**config.mk**
```make
export PLATFORM = ihp-sg13g2
export DESIGN_NAME = fifo_word_uart_tx
export DESIGN_NICKNAME = d
export VERILOG_FILES = /design/src/rtl/fifo_word_uart_tx_pkg.sv /design/src/rtl/fifo_word_uart_tx_byte.sv /design/src/rtl/fifo_word_uart_tx.sv
export SDC_FILE = /design/constraint.sdc
export NUM_CORES = 1
export LEC_CHECK = 0
export BUFFER_PORTS_ARGS = -buffer_cell sg13g2_buf_4
export CORE_MARGIN = 20
export CORE_UTILIZATION = 25
export CTS_BUF_LIST = sg13g2_buf_16
export DETAILED_ROUTE_END_ITERATION = 8
export GPL_TIMING_DRIVEN = 0
export PLACE_DENSITY = 0.49
export SETUP_SLACK_MARGIN = 0.3
export SYNTH_ARGS = -nofsm -noshare
export SYNTH_HDL_FRONTEND = slang
export SYNTH_SLANG_ARGS = --single-unit
```
**constraint.sdc**
```tcl
create_clock -name clk -period 3.8 [get_ports clk]
set_clock_uncertainty 0.15 [all_clocks]
set_input_delay 0.19 -clock clk [delete_from_list [all_inputs] [get_ports clk]]
set_output_delay 0.19 -clock clk [all_outputs]
set_load 0.05 [all_outputs]
```
**src/rtl/fifo_word_uart_tx_pkg.sv**
```systemverilog
// Shared definitions for the FIFO word-to-UART transmitter: line levels, FSM encodings, frame size.
// Optional even parity bit is enabled by defining FIFO_TX_PARITY_EN.
package fifo_word_uart_tx_pkg;

    localparam int unsigned UART_BITS_PER_BYTE = 8;
    localparam logic        START_LEVEL        = 1'b0;
    localparam logic        STOP_LEVEL         = 1'b1;
    localparam logic        IDLE_LEVEL         = 1'b1;

`ifdef FIFO_TX_PARITY_EN
    localparam int unsigned FRAME_BITS = 11;
`else
    localparam int unsigned FRAME_BITS = 10;
`endif

    typedef enum logic [2:0] {
        W_IDLE,
        W_POP,
        W_LOAD,
        W_SEND,
        W_DONE
    } word_state_t;

    typedef enum logic [2:0] {
        S_IDLE,
        S_START,
        S_DATA,
        S_PARITY,
        S_STOP
    } ser_state_t;

    // Counter width that stays at least one bit for degenerate sizes.
    function automatic int unsigned idx_width(input int unsigned n);
        return (n > 1) ? $clog2(n) : 1;
    endfunction

endpackage

```
**src/rtl/fifo_word_uart_tx_byte.sv**
```systemverilog
// Single-byte UART serializer: start, 8 data bits LSB first, optional even parity, stop.
// A new byte can be accepted in the last cycle of the stop bit so consecutive frames are gapless.
module fifo_word_uart_tx_byte
    import fifo_word_uart_tx_pkg::*;
#(
    parameter int unsigned CLKS_PER_BIT = 868
) (
    input  logic       clk,
    input  logic       rst,
    input  logic       byte_valid,
    input  logic [7:0] byte_data,
    output logic       byte_ready_c,
    output logic       frame_done_c,
    output logic       txd
);

    localparam int unsigned BAUD_W = idx_width(CLKS_PER_BIT);

    ser_state_t        state;
    logic [BAUD_W-1:0] baud_cnt;
    logic [2:0]        bit_idx;
    logic [7:0]        shift;
    logic              parity;
    logic              bit_end;

    assign bit_end      = (baud_cnt == BAUD_W'(CLKS_PER_BIT - 1));
    assign frame_done_c = (state == S_STOP) && bit_end;
    assign byte_ready_c = (state == S_IDLE) || frame_done_c;

    always_ff @(posedge clk) begin
        if (rst) begin
            state    <= S_IDLE;
            baud_cnt <= '0;
            bit_idx  <= '0;
            shift    <= '0;
            parity   <= 1'b0;
            txd      <= IDLE_LEVEL;
        end else if (byte_valid && byte_ready_c) begin
            state    <= S_START;
            baud_cnt <= '0;
            bit_idx  <= '0;
            shift    <= byte_data;
            parity   <= ^byte_data;
            txd      <= START_LEVEL;
        end else begin
            case (state)
                S_IDLE: begin
                    baud_cnt <= '0;
                    txd      <= IDLE_LEVEL;
                end
                S_START: begin
                    if (bit_end) begin
                        baud_cnt <= '0;
                        state    <= S_DATA;
                        txd      <= shift[0];
                    end else begin
                        baud_cnt <= baud_cnt + BAUD_W'(1);
                    end
                end
                S_DATA: begin
                    if (bit_end) begin
                        baud_cnt <= '0;
                        if (bit_idx == 3'(UART_BITS_PER_BYTE - 1)) begin
                            bit_idx <= '0;
`ifdef FIFO_TX_PARITY_EN
                            state   <= S_PARITY;
                            txd     <= parity;
`else
                            state   <= S_STOP;
                            txd     <= STOP_LEVEL;
`endif
                        end else begin
                            bit_idx <= bit_idx + 3'd1;
                            shift   <= shift >> 1;
                            txd     <= shift[1];
                        end
                    end else begin
                        baud_cnt <= baud_cnt + BAUD_W'(1);
                    end
                end
                S_PARITY: begin
                    if (bit_end) begin
                        baud_cnt <= '0;
                        state    <= S_STOP;
                        txd      <= STOP_LEVEL;
                    end else begin
                        baud_cnt <= baud_cnt + BAUD_W'(1);
                    end
                end
                S_STOP: begin
                    if (bit_end) begin
                        baud_cnt <= '0;
                        state    <= S_IDLE;
                    end else begin
                        baud_cnt <= baud_cnt + BAUD_W'(1);
                    end
                    txd <= STOP_LEVEL;
                end
                default: begin
                    state <= S_IDLE;
                    txd   <= IDLE_LEVEL;
                end
            endcase
        end
    end

endmodule

```
**src/rtl/fifo_word_uart_tx.sv**
```systemverilog
// FIFO read-side consumer: pops DATA_W-bit words and sends them LSB byte first over UART.
// Build option: FIFO_TX_PARITY_EN adds an even parity bit to every byte frame.
module fifo_word_uart_tx
    import fifo_word_uart_tx_pkg::*;
#(
    parameter int unsigned DATA_W = 32,
    parameter int unsigned CLK_HZ = 100_000_000,
    parameter int unsigned BAUD   = 115200
) (
    input  logic              clk,
    input  logic              rst,
    input  logic              tx_enable,
    input  logic              fifo_empty,
    output logic              fifo_rd_en,
    input  logic [DATA_W-1:0] fifo_rd_data,
    output logic              uart_txd,
    output logic              busy,
    output logic              word_done
);

    localparam int unsigned CLKS_PER_BIT = CLK_HZ / BAUD;
    localparam int unsigned BYTES        = DATA_W / 8;
    localparam int unsigned BYTE_IDX_W   = idx_width(BYTES);
    localparam int unsigned LAST_BYTE    = BYTES - 1;

    word_state_t           state;
    logic [DATA_W-1:0]     word_reg;
    logic [BYTE_IDX_W-1:0] byte_idx;
    logic                  byte_valid_c;
    logic [7:0]            byte_data_c;
    logic                  byte_ready_c;
    logic                  frame_done_c;

    // First byte goes straight from the FIFO read data; the rest come from the shifted word register.
    assign byte_valid_c = (state == W_LOAD) ||
                          ((state == W_SEND) && (byte_idx != BYTE_IDX_W'(LAST_BYTE)));
    assign byte_data_c  = (state == W_LOAD) ? fifo_rd_data[7:0] : word_reg[7:0];

    always_ff @(posedge clk) begin
        if (rst) begin
            state      <= W_IDLE;
            word_reg   <= '0;
            byte_idx   <= '0;
            fifo_rd_en <= 1'b0;
            busy       <= 1'b0;
            word_done  <= 1'b0;
        end else begin
            fifo_rd_en <= 1'b0;
            word_done  <= 1'b0;
            case (state)
                W_IDLE: begin
                    busy <= 1'b0;
                    if (tx_enable && !fifo_empty) begin
                        state      <= W_POP;
                        fifo_rd_en <= 1'b1;
                        busy       <= 1'b1;
                    end
                end
                W_POP: begin
                    state <= W_LOAD;
                end
                W_LOAD: begin
                    word_reg <= fifo_rd_data >> 8;
                    byte_idx <= '0;
                    state    <= W_SEND;
                end
                W_SEND: begin
                    if (byte_valid_c && byte_ready_c) begin
                        word_reg <= word_reg >> 8;
                        byte_idx <= byte_idx + BYTE_IDX_W'(1);
                    end else if (frame_done_c) begin
                        state     <= W_DONE;
                        word_done <= 1'b1;
                    end
                end
                W_DONE: begin
                    busy  <= 1'b0;
                    state <= W_IDLE;
                end
                default: begin
                    state <= W_IDLE;
                end
            endcase
        end
    end

    fifo_word_uart_tx_byte #(
        .CLKS_PER_BIT(CLKS_PER_BIT)
    ) u_byte_tx (
        .clk         (clk),
        .rst         (rst),
        .byte_valid  (byte_valid_c),
        .byte_data   (byte_data_c),
        .byte_ready_c(byte_ready_c),
        .frame_done_c(frame_done_c),
        .txd         (uart_txd)
    );

endmodule

```
# Word level (Yosys, flattened, before mapping)
# Index checks and enable logic that the tools add are counted.
# classes
eq_ne	27
n_reduce_logical	25
add_sub_neg	3
mux	32
bitwise	3
# ops
op	n
one-hot mux 32 bit (2 select lines)	1
2-to-1 mux 8 bit	5
2-to-1 mux 32 bit	1
2-to-1 mux 3 bit	9
one-hot mux 10 bit (2 select lines)	1
!= test 3 x 2 -> 1 bit (second input constant)	5
one-hot mux 3 bit (5 select lines)	1
!= test 2 x 1 -> 1 bit (second input constant)	7
== test 3 x 2 -> 1 bit (second input constant)	4
one-hot mux 3 bit (4 select lines)	1
AND reduction 6 bit	2
adder 10 x 1 -> 10 bit (second input constant)	1
== test 10 bit (second input constant)	1
2-to-1 mux 10 bit	1
!= test 2 bit (second input constant)	5
nonzero test 2 bit	5
== test 3 bit (second input constant)	3
AND reduction 3 bit	3
2-to-1 mux 1 bit	8
== test 3 x 1 -> 1 bit (second input constant)	2
zero test 3 bit	2
logical AND 1 bit	4
one-hot mux 2 bit (2 select lines)	1
AND reduction 2 bit	2
other kinds (11)	15
# word_totals
reg_bits	65
output_inout_bits	4
wordCells	102
inputBits	36

# Longest topological paths before layout
# Gate-level depths: netlist of the first run.
# logic_depth
ltp_word	6
mapped_depth	8
depth_no_buf	5

# Hierarchy
# From an unflattened synthesis of the first run, not the netlist that was laid out.
# hier_totals
cells_unflattened	354
hier_area_um2	5836.7
# by_module_without_submodules
mod	cells_per_inst	seq_area_each_um2	area_per_inst_um2	n_inst
fifo_word_uart_tx	178	1567.6	3138.9	1
fifo_word_uart_tx_byte	176	1224.7	2697.8	1

# Worst setup path after synthesis of the first run
# Ideal clock, no wire load.
# synth_timing
path_type	reg2reg
start	register u_byte_tx.baud_cnt[5]
end	register u_byte_tx.shift[0]
t_arrival_ns	1.015
period_less_slack_ns	1.289
stages_incl_launch_ff	7
path_slack_ns	2.511
path_buffers	1
t_required_ns	3.526
setup_time_ns	0.124
cell_sequence	dfrbpq_1 and4_1 nand4_1 buf_4 nor2_2 mux2_1 a21oi_1
# synth_via
elab_chain_cells	6
word_cells_on_any_way	9
cone_classes	eq/ne (2); mux (1); reduce/logical (6)
# synth_rtl
element	line	rtl
from (decl)	fifo_word_uart_tx_byte.sv:20	logic [BAUD_W-1:0] baud_cnt;
from (signal assigned)	fifo_word_uart_tx_byte.sv:57	baud_cnt <= baud_cnt + BAUD_W'(1);
from (signal assigned)	fifo_word_uart_tx_byte.sv:78	baud_cnt <= baud_cnt + BAUD_W'(1);
from (signal assigned)	fifo_word_uart_tx_byte.sv:87	baud_cnt <= baud_cnt + BAUD_W'(1);
== test 10 bit *	fifo_word_uart_tx_byte.sv:26	assign bit_end = (baud_cnt == BAUD_W'(CLKS_PER_BIT - 1));
logical AND 1 bit	fifo_word_uart_tx_byte.sv:27	assign frame_done_c = (state == S_STOP) && bit_end;
logical OR 1 bit	fifo_word_uart_tx_byte.sv:28	assign byte_ready_c = (state == S_IDLE) || frame_done_c;
logical AND 1 bit	fifo_word_uart_tx_byte.sv:38	end else if (byte_valid && byte_ready_c) begin
!= test 2 bit (no line) or nonzero test 2 bit (tied branches)	n/a	
AND reduction 3 bit (no line)	n/a	
to (signal assigned)	fifo_word_uart_tx_byte.sv:42	shift <= byte_data;
to (signal assigned)	fifo_word_uart_tx_byte.sv:74	shift <= shift >> 1;
to (decl)	fifo_word_uart_tx_byte.sv:22	logic [7:0] shift;
# Every way passes the cells marked *; elsewhere a longest branch is shown, timed or not.
# A chain may end at the register's enable or synchronous reset.

# Worst setup path in the final report of the first run
# layout_timing
start	register u_byte_tx.state[1]
end	register word_reg[7]
# layout_via
elab_chain_cells	6
word_cells_on_any_way	7
cone_classes	eq/ne (2); reduce/logical (5)
# layout_rtl
element	line	rtl
from (decl)	fifo_word_uart_tx_byte.sv:19	ser_state_t state;
from (signal assigned)	fifo_word_uart_tx_byte.sv:32	state <= S_IDLE;
from (signal assigned)	fifo_word_uart_tx_byte.sv:39	state <= S_START;
from (signal assigned)	fifo_word_uart_tx_byte.sv:54	state <= S_DATA;
== test 3 bit	fifo_word_uart_tx_byte.sv:27	
logical AND 1 bit	fifo_word_uart_tx_byte.sv:27	
logical OR 1 bit *	fifo_word_uart_tx_byte.sv:28	
logical AND 1 bit *	fifo_word_uart_tx.sv:68	if (byte_valid_c && byte_ready_c) begin
!= test 2 x 1 -> 1 bit (no line) *	n/a	
AND reduction 2 bit (no line) *	n/a	
to (signal assigned)	fifo_word_uart_tx.sv:63	word_reg <= fifo_rd_data >> 8;
to (signal assigned)	fifo_word_uart_tx.sv:69	word_reg <= word_reg >> 8;
to (decl)	fifo_word_uart_tx.sv:27	logic [DATA_W-1:0] word_reg;
# Marked as above.

==> impl_metrics.env, run 1 <==
export IMPL_status="finished, violations left"
export IMPL_violations="max-fanout violations"
export IMPL_wl_metal4_um=147
export IMPL_cp_end_kind="flop"
export IMPL_power_density_nw_per_um2=243
export IMPL_netlist_area_um2=5620
export IMPL_drt_metal2_wl_um=6620
export IMPL_synth_comb_area_leader="simple AND/OR/NAND/NOR gates"
export IMPL_gp_congestion=0.510
export IMPL_layout_drive_gt1_share_pct=16.2
export IMPL_startpoint_type="flop"
export IMPL_post_cts_resize_count=0
export IMPL_initial_core_util_pct=26.1
export IMPL_p_seq_share_pct=45.8
export IMPL_slew_viol_final=0
export IMPL_drv_fanout=1
export IMPL_root_buffer="buf_16"
export IMPL_ys_warn_count=1
export IMPL_fin_nets=512
export IMPL_synth_mux_area_share_pct=7.42
export IMPL_route_detailed_drc=0
export IMPL_maxCapViolCount=0
export IMPL_port_buffers=39
export IMPL_vias_per_cell=5.57
export IMPL_critPathMaxFanout=8
export IMPL_internal_power_uw=1550
export IMPL_crit_arrival_ns=1.68
export IMPL_antenna_found_initial=0
export IMPL_tns_ns=0
export IMPL_ys_ff_latch=57
export IMPL_grt_pass1_vias=2804
export IMPL_p_leak_uw=0.910
export IMPL_worstSkewPairLatency_ns=0.21
export IMPL_crit_type="reg -> reg"
export IMPL_final_cell_mix="57 x dfrbpq_1, 57 x tiehi, 44 x buf_4"
export IMPL_top_usage_layer="Metal2"
export IMPL_dr_wl_metal3_um=4940
export IMPL_dp_hpwl_um=9110
export IMPL_pwr_share_comb_pct=6.3
export IMPL_grt_overflow=0
export IMPL_synthFlopType="dfrbpq_1"
export IMPL_p_switching_uw=313
export IMPL_grt_max_degree=17
export IMPL_ant_nets=0
export IMPL_rsz0062_at_grt="false"
export IMPL_drtPass1Iterations=4
export IMPL_clkPwrFrac_pct=48.0
export IMPL_routed_wl_um=11700
export IMPL_core_um2=21500
export IMPL_cts_max_path_buffers=2
export IMPL_relSlewSlack_pct=85.8
export IMPL_cts_tree="done"
export IMPL_htreeDepth=4
export IMPL_use_metal4_pct=0
export IMPL_drt_iter0_drc=91
export IMPL_numCtsBuffers=17
export IMPL_grtUsagemetal2_pct=11.7
export IMPL_tightest_slew_ns=0.355
export IMPL_ys_seq_area_share_pct=49.7
export IMPL_rows=38
export IMPL_yosys_area_share_simple_pct=18.9
export IMPL_final_util_pct=35.6
export IMPL_antenna_diode_count=0
export IMPL_use_metal3_pct=7.01
export IMPL_fp_dieW_um=190
export IMPL_clkSlewWorstSetupHoldPaths_ns=0.02
export IMPL_setup_viol=0
export IMPL_synth_xor_area_share_pct=2.84
export IMPL_finalCritPeriodShare_pct=46.2
export IMPL_netSwitchingFraction_pct=16.8
export IMPL_largest_register_ffs=24
export IMPL_dr_total_vias=2678
export IMPL_syn_inst=336
export IMPL_avgSynthCellArea_um2=16.7
export IMPL_clkSinkCount=57
export IMPL_hp_class="in -> reg"
export IMPL_required_ns=3.73
export IMPL_synth_compound_area_share_pct=15.6
export IMPL_grtUsageTotal_pct=4.54
export IMPL_ir_worst_vdd_mv=3.70
export IMPL_io_pins=40
export IMPL_power_uw=1860
export IMPL_dieArea_um2=36100
export IMPL_clock_fmax_mhz=570
export IMPL_synth_cell_types=31
export IMPL_syn2layout_area_growth_pct=36.3
export IMPL_die_h_um=190
export IMPL_avgRoutedWirePerCell_um=24.3
export IMPL_hold_violations=0
export IMPL_n_tap_cell=0
export IMPL_fin_crit_ns=1.75
export IMPL_grt_pass1_wl_um=18400
## metal layers
metal   part of all wire, %  vias up
Metal1                    -     1459
Metal2                   57     1181
Metal3                   42       38
Metal4                  1.3        0
Metal5                    0        -
## Yosys cell counts (all sizes together), types with 7 or more instances
library cell / instances / area [um2]
nor3: 9 / 81.6
dfrbpq: 57 / 2790
and2: 13 / 118
inv: 8 / 43.5
nand3: 31 / 281
a21oi: 47 / 448
buf: 25 / 265
mux2: 23 / 417
nand2: 21 / 152
o21ai: 40 / 363
nor2: 19 / 145
nor2b: 7 / 63.5
## final timing paths
kind         slack [ns]  cells after the start               endpoint                from
max                2.05                     10            word_reg[7]  u_byte_tx.state[1]
min                0.06                      3  u_byte_tx.baud_cnt[6]                 rst
max reg2reg        2.05                     10            word_reg[7]  u_byte_tx.state[1]
min reg2reg        0.15                      2     u_byte_tx.shift[7]  u_byte_tx.shift[7]
## stage by stage
stage                     cell area [um2]  worst slack (ns)  instances  hold slack (ns)
after floorplan                      6030              2.51        392            0.122
after global placement               6600              2.27        431            0.142
after detailed placement             6730              2.05        449            0.146
after CTS                            7670              2.02        481           0.0409
after global routing                 7670              1.92        481           0.0583
final                                7670              2.05        481           0.0593
## final cells by class
| type | count | area [um2] |
|---|---|---|
| timing repair buffer | 65 | 827 |
| clock inverter | 7 | 38.1 |
| inverter | 8 | 43.5 |
| clock buffer | 17 | 771 |
| fill | 1392 | 13800 |
| sequential | 57 | 2790 |
| multi-input combinational | 245 | 2510 |
| tie | 57 | 414 |
| buffer | 25 | 265 |
## critical path, stage by stage (launching register included)
cell and delay, ns:
dfrbpq_1 0.18, buf_8 0.07, buf_1 0.14, nor2_1 0.18
and3_1 0.18, a21o_1 0.12, buf_4 0.12, buf_8 0.09
buf_1 0.16, nand3_1 0.15, a21oi_1 0.08
## kinds of logic (layout without fill, tap and decap cells)
family	Yosys count	count (layout)
and+or+nand+nor	119	119
xor gates and xnor gates	11	11
muxes	23	23
DFF	57	57
other	1	57
buffers and inverters	33	122
AOI/OAI and AO/OA	92	92
## power groups by stage
stage	Clock [uW]	Sequential (uW)	Combinational [uW]
floorplan	0	859	63.0
global placement	0	858	106
detailed placement	0	858	111
CTS	908	852	117
global route	934	854	130
finish	893	852	117
## repair_timing
item,in CTS,in global routing
setup buffers,0,0
endpoints found under the setup margin,0,0
hold buffers,8,0
hold endpoints to repair,8,0
No activity file was read; power rests on OpenSTA's default activity.
==> run 2: changes to the inputs <==
--- a/config.mk
+++ b/config.mk
@@ -5,6 +5,7 @@
 export SDC_FILE = /design/constraint.sdc
 export NUM_CORES = 1
 export LEC_CHECK = 0
+export ABC_AREA = 1
 export BUFFER_PORTS_ARGS = -buffer_cell sg13g2_buf_4
 export CORE_MARGIN = 20
 export CORE_UTILIZATION = 25
==> constraint.sdc (replaced) <==
create_clock -name clk -period 1.7 [get_ports clk]
set_clock_uncertainty 0.15 [all_clocks]
set_input_delay 0.085 -clock clk [delete_from_list [all_inputs] [get_ports clk]]
set_output_delay 0.085 -clock clk [all_outputs]
set_load 0.05 [all_outputs]
==> run 2 against run 1 <==
The flow still finishes with violations (max-fanout violations). Fmax is 14% higher. Sequential cell count stayed put. Non-clock buffer count is 29 higher. Die area is 2.6% lower. Combinational power grew to 11 times the previous value. Via count is 5.1% higher. Synthesized cell count is 13% higher. Global-route usage hardly changed.
==> impl_metrics.env, run 2 <==
export IMPL_status="finished, violations left"
export IMPL_violations="max-fanout violations"
export IMPL_antenna_found_initial=0
export IMPL_grt_max_degree=17
export IMPL_clkSinkCount=57
export IMPL_critPathTopFamily="buffers and inverters"
export IMPL_slew_viol_final=0
export IMPL_critPathMostFrequentCell="nand2_2"
export IMPL_clock_fmax_mhz=652
export IMPL_power_density_nw_per_um2=655
export IMPL_fp_dieW_um=188
export IMPL_stdcell_count=574
export IMPL_ys_ff_latch=57
export IMPL_final_cell_mix="57 x tiehi, 50 x a21oi_1, 48 x nor2_1"
export IMPL_ys_seq_area_share_pct=51.3
export IMPL_die_h_um=188
export IMPL_rows=38
export IMPL_fin_crit_ns=1.53
export IMPL_ant_nets=0
export IMPL_drt_iter0_drc=72
export IMPL_setup_viol=0
export IMPL_synthFlopType="dfrbpq_1"
export IMPL_yosysTopAreaCell="dfrbpq_1"
export IMPL_drv_fanout=1
export IMPL_synth_common_cells="72 x nor2_1, 57 x dfrbpq_1, 57 x nand2_1, 55 x a21oi_1, 32 x nor2b_1"
export IMPL_largest_register_ffs=24
export IMPL_holdWs_ns=0.0198
export IMPL_core_um2=21100
export IMPL_placed_area_um2=6540
export IMPL_hp_class="in -> reg"
export IMPL_maxCapViolCount=0
export IMPL_dieArea_um2=35200
export IMPL_path_cells="nor2b_2 -> buf_8 -> buf_16 -> nand2_2 -> inv_2 -> a21o_1 -> nand2_2 -> nand2_2 -> buf_8 -> nand2_2 -> buf_4 -> buf_8 -> nand2_1 -> a21oi_1"
export IMPL_post_place_ws_ns=-0.411
export IMPL_crit_type="reg -> reg"
export IMPL_n_tap_cell=0
export IMPL_antenna_diode_count=0
export IMPL_synth_area_leaders="dfrbpq_1 51%, nor2_1 9.6%, a21oi_1 9.2%"
export IMPL_io_pins=40
export IMPL_syn_inst=380
export IMPL_hold_violations=0
export IMPL_clkSlewWorstSetupHoldPaths_ns=0.02
export IMPL_numCtsBuffers=17
export IMPL_cts_tree="done"
export IMPL_port_buffers=39
export IMPL_avgRoutedWirePerCell_um=20.3
export IMPL_initial_core_util_pct=25.8
export IMPL_fin_nets=597
export IMPL_dr_total_vias=2814
export IMPL_p_leak_uw=0.842
export IMPL_syn2layout_area_growth_pct=55.4
export IMPL_grtUsageTotal_pct=4.50
export IMPL_yosysMostFrequentCell="nor2_1"
export IMPL_vias_per_cell=4.90
export IMPL_relSlewSlack_pct=89.5
export IMPL_ir_worst_vdd_mv=12.1
export IMPL_synth_top_area_share_pct=51.3
export IMPL_tns_ns=0
export IMPL_final_common_cell="tiehi"
export IMPL_tightest_slew_ns=0.262
export IMPL_crit_arrival_ns=1.46
export IMPL_cp_end_kind="flop"
export IMPL_root_buffer="buf_16"
export IMPL_finalCritPeriodShare_pct=90.2
export IMPL_required_ns=1.63
export IMPL_grt_pass1_vias=2956
export IMPL_route_detailed_drc=0
export IMPL_fin_area_um2=8450
export IMPL_grt_pass1_wl_um=17800
export IMPL_routed_wl_um=11700
export IMPL_htreeDepth=4
export IMPL_fin_ws_ns=0.167
export IMPL_cts_max_path_buffers=2
export IMPL_layout_drive_gt1_share_pct=27.0
export IMPL_ys_warn_count=1
export IMPL_critical_path_buf_inv_count=6
export IMPL_netlist_area_um2=5440
export IMPL_dp_cells=492
export IMPL_slowest_delay_ns=0.18
export IMPL_avgSynthCellArea_um2=14.3
export IMPL_gp_congestion=0.515
export IMPL_critPathMaxFanout=8
export IMPL_dp_hpwl_um=8730
export IMPL_drtPass1Iterations=4
export IMPL_grt_overflow=0
export IMPL_critPathSlowestCell="dfrbpq_2"
export IMPL_rsz0062_at_grt="true"
export IMPL_synth_cell_types=23
export IMPL_worstSkewPairLatency_ns=0.21
export IMPL_startpoint_type="flop"
## run 2: area by class of cell
class                   count  area (um2)
fillers                  1360       12600
plain buffers              13         183
flip-flops and latches     57        2810
inverters                  26         174
tie cells                  57         414
clock buffers              17         771
multi-input cells         283        2580
repair buffers            106        1430
clock inverters            15        81.6
## run 2: kinds of logic (layout without fill, tap and decap cells)
family          count (synthesis)  after routing  share of synthesized area (%)
simple gates                  213            213                           31.6
other cells                     1             57                          0.133
xor+xnor                        3              3                          0.801
flops                          57             57                           51.3
compound gates                 67             67                           11.2
buf+inv                        39            177                           4.94
## run 2: worst paths after layout
path,startpoint,endpoint,slack [ns],cells past startpoint
worst max register to register,state[1],word_reg[22],0.17,14
worst min register to register,byte_idx[1],byte_idx[1],0.14,2
worst min-delay path,fifo_empty,fifo_rd_en,0.02,4
worst max-delay path,state[1],word_reg[22],0.17,14
## run 2: routing by layer
layer   wire length [um]  vias to the layer above  track usage [%]  part of all wire [%]
Metal1                 -                     1605                -                     -
Metal2              6680                     1186             11.1                    57
Metal3              4890                       23             7.31                    42
Metal4                90                        0                0                  0.77
Metal5                 0                        -                0                     0
## run 2: repair_timing
item                       in CTS  in global routing
setup buffers                  25                 15
pin swaps                      12                 22
hold buffers                   10                  0
setup endpoints to repair      54                 49
gates resized for setup        62                 49
hold endpoints to repair       14                  0
## run 2: power by group
| part | total (uW) | internal [uW] | switching (uW) |
|---|---|---|---|
| clock network | 2010 | 1470 | 547 |
| logic | 1330 | 675 | 654 |
| registers | 2200 | 2110 | 82.9 |
## run 2: worst min-delay path, stage by stage
cell and delay, ns:
buf_4 0.06, nand2b_1 0.08, nand2b_1 0.08, nor2_1 0.03
## run 2: stage by stage
step           util, %  power [uW]
2_1_floorplan        -        2790
3_3_place_gp      30.4        3020
3_5_place_dp      31.0        3070
4_1_cts           38.3        5430
5_1_grt           40.1        5780
6_report          40.1        5540
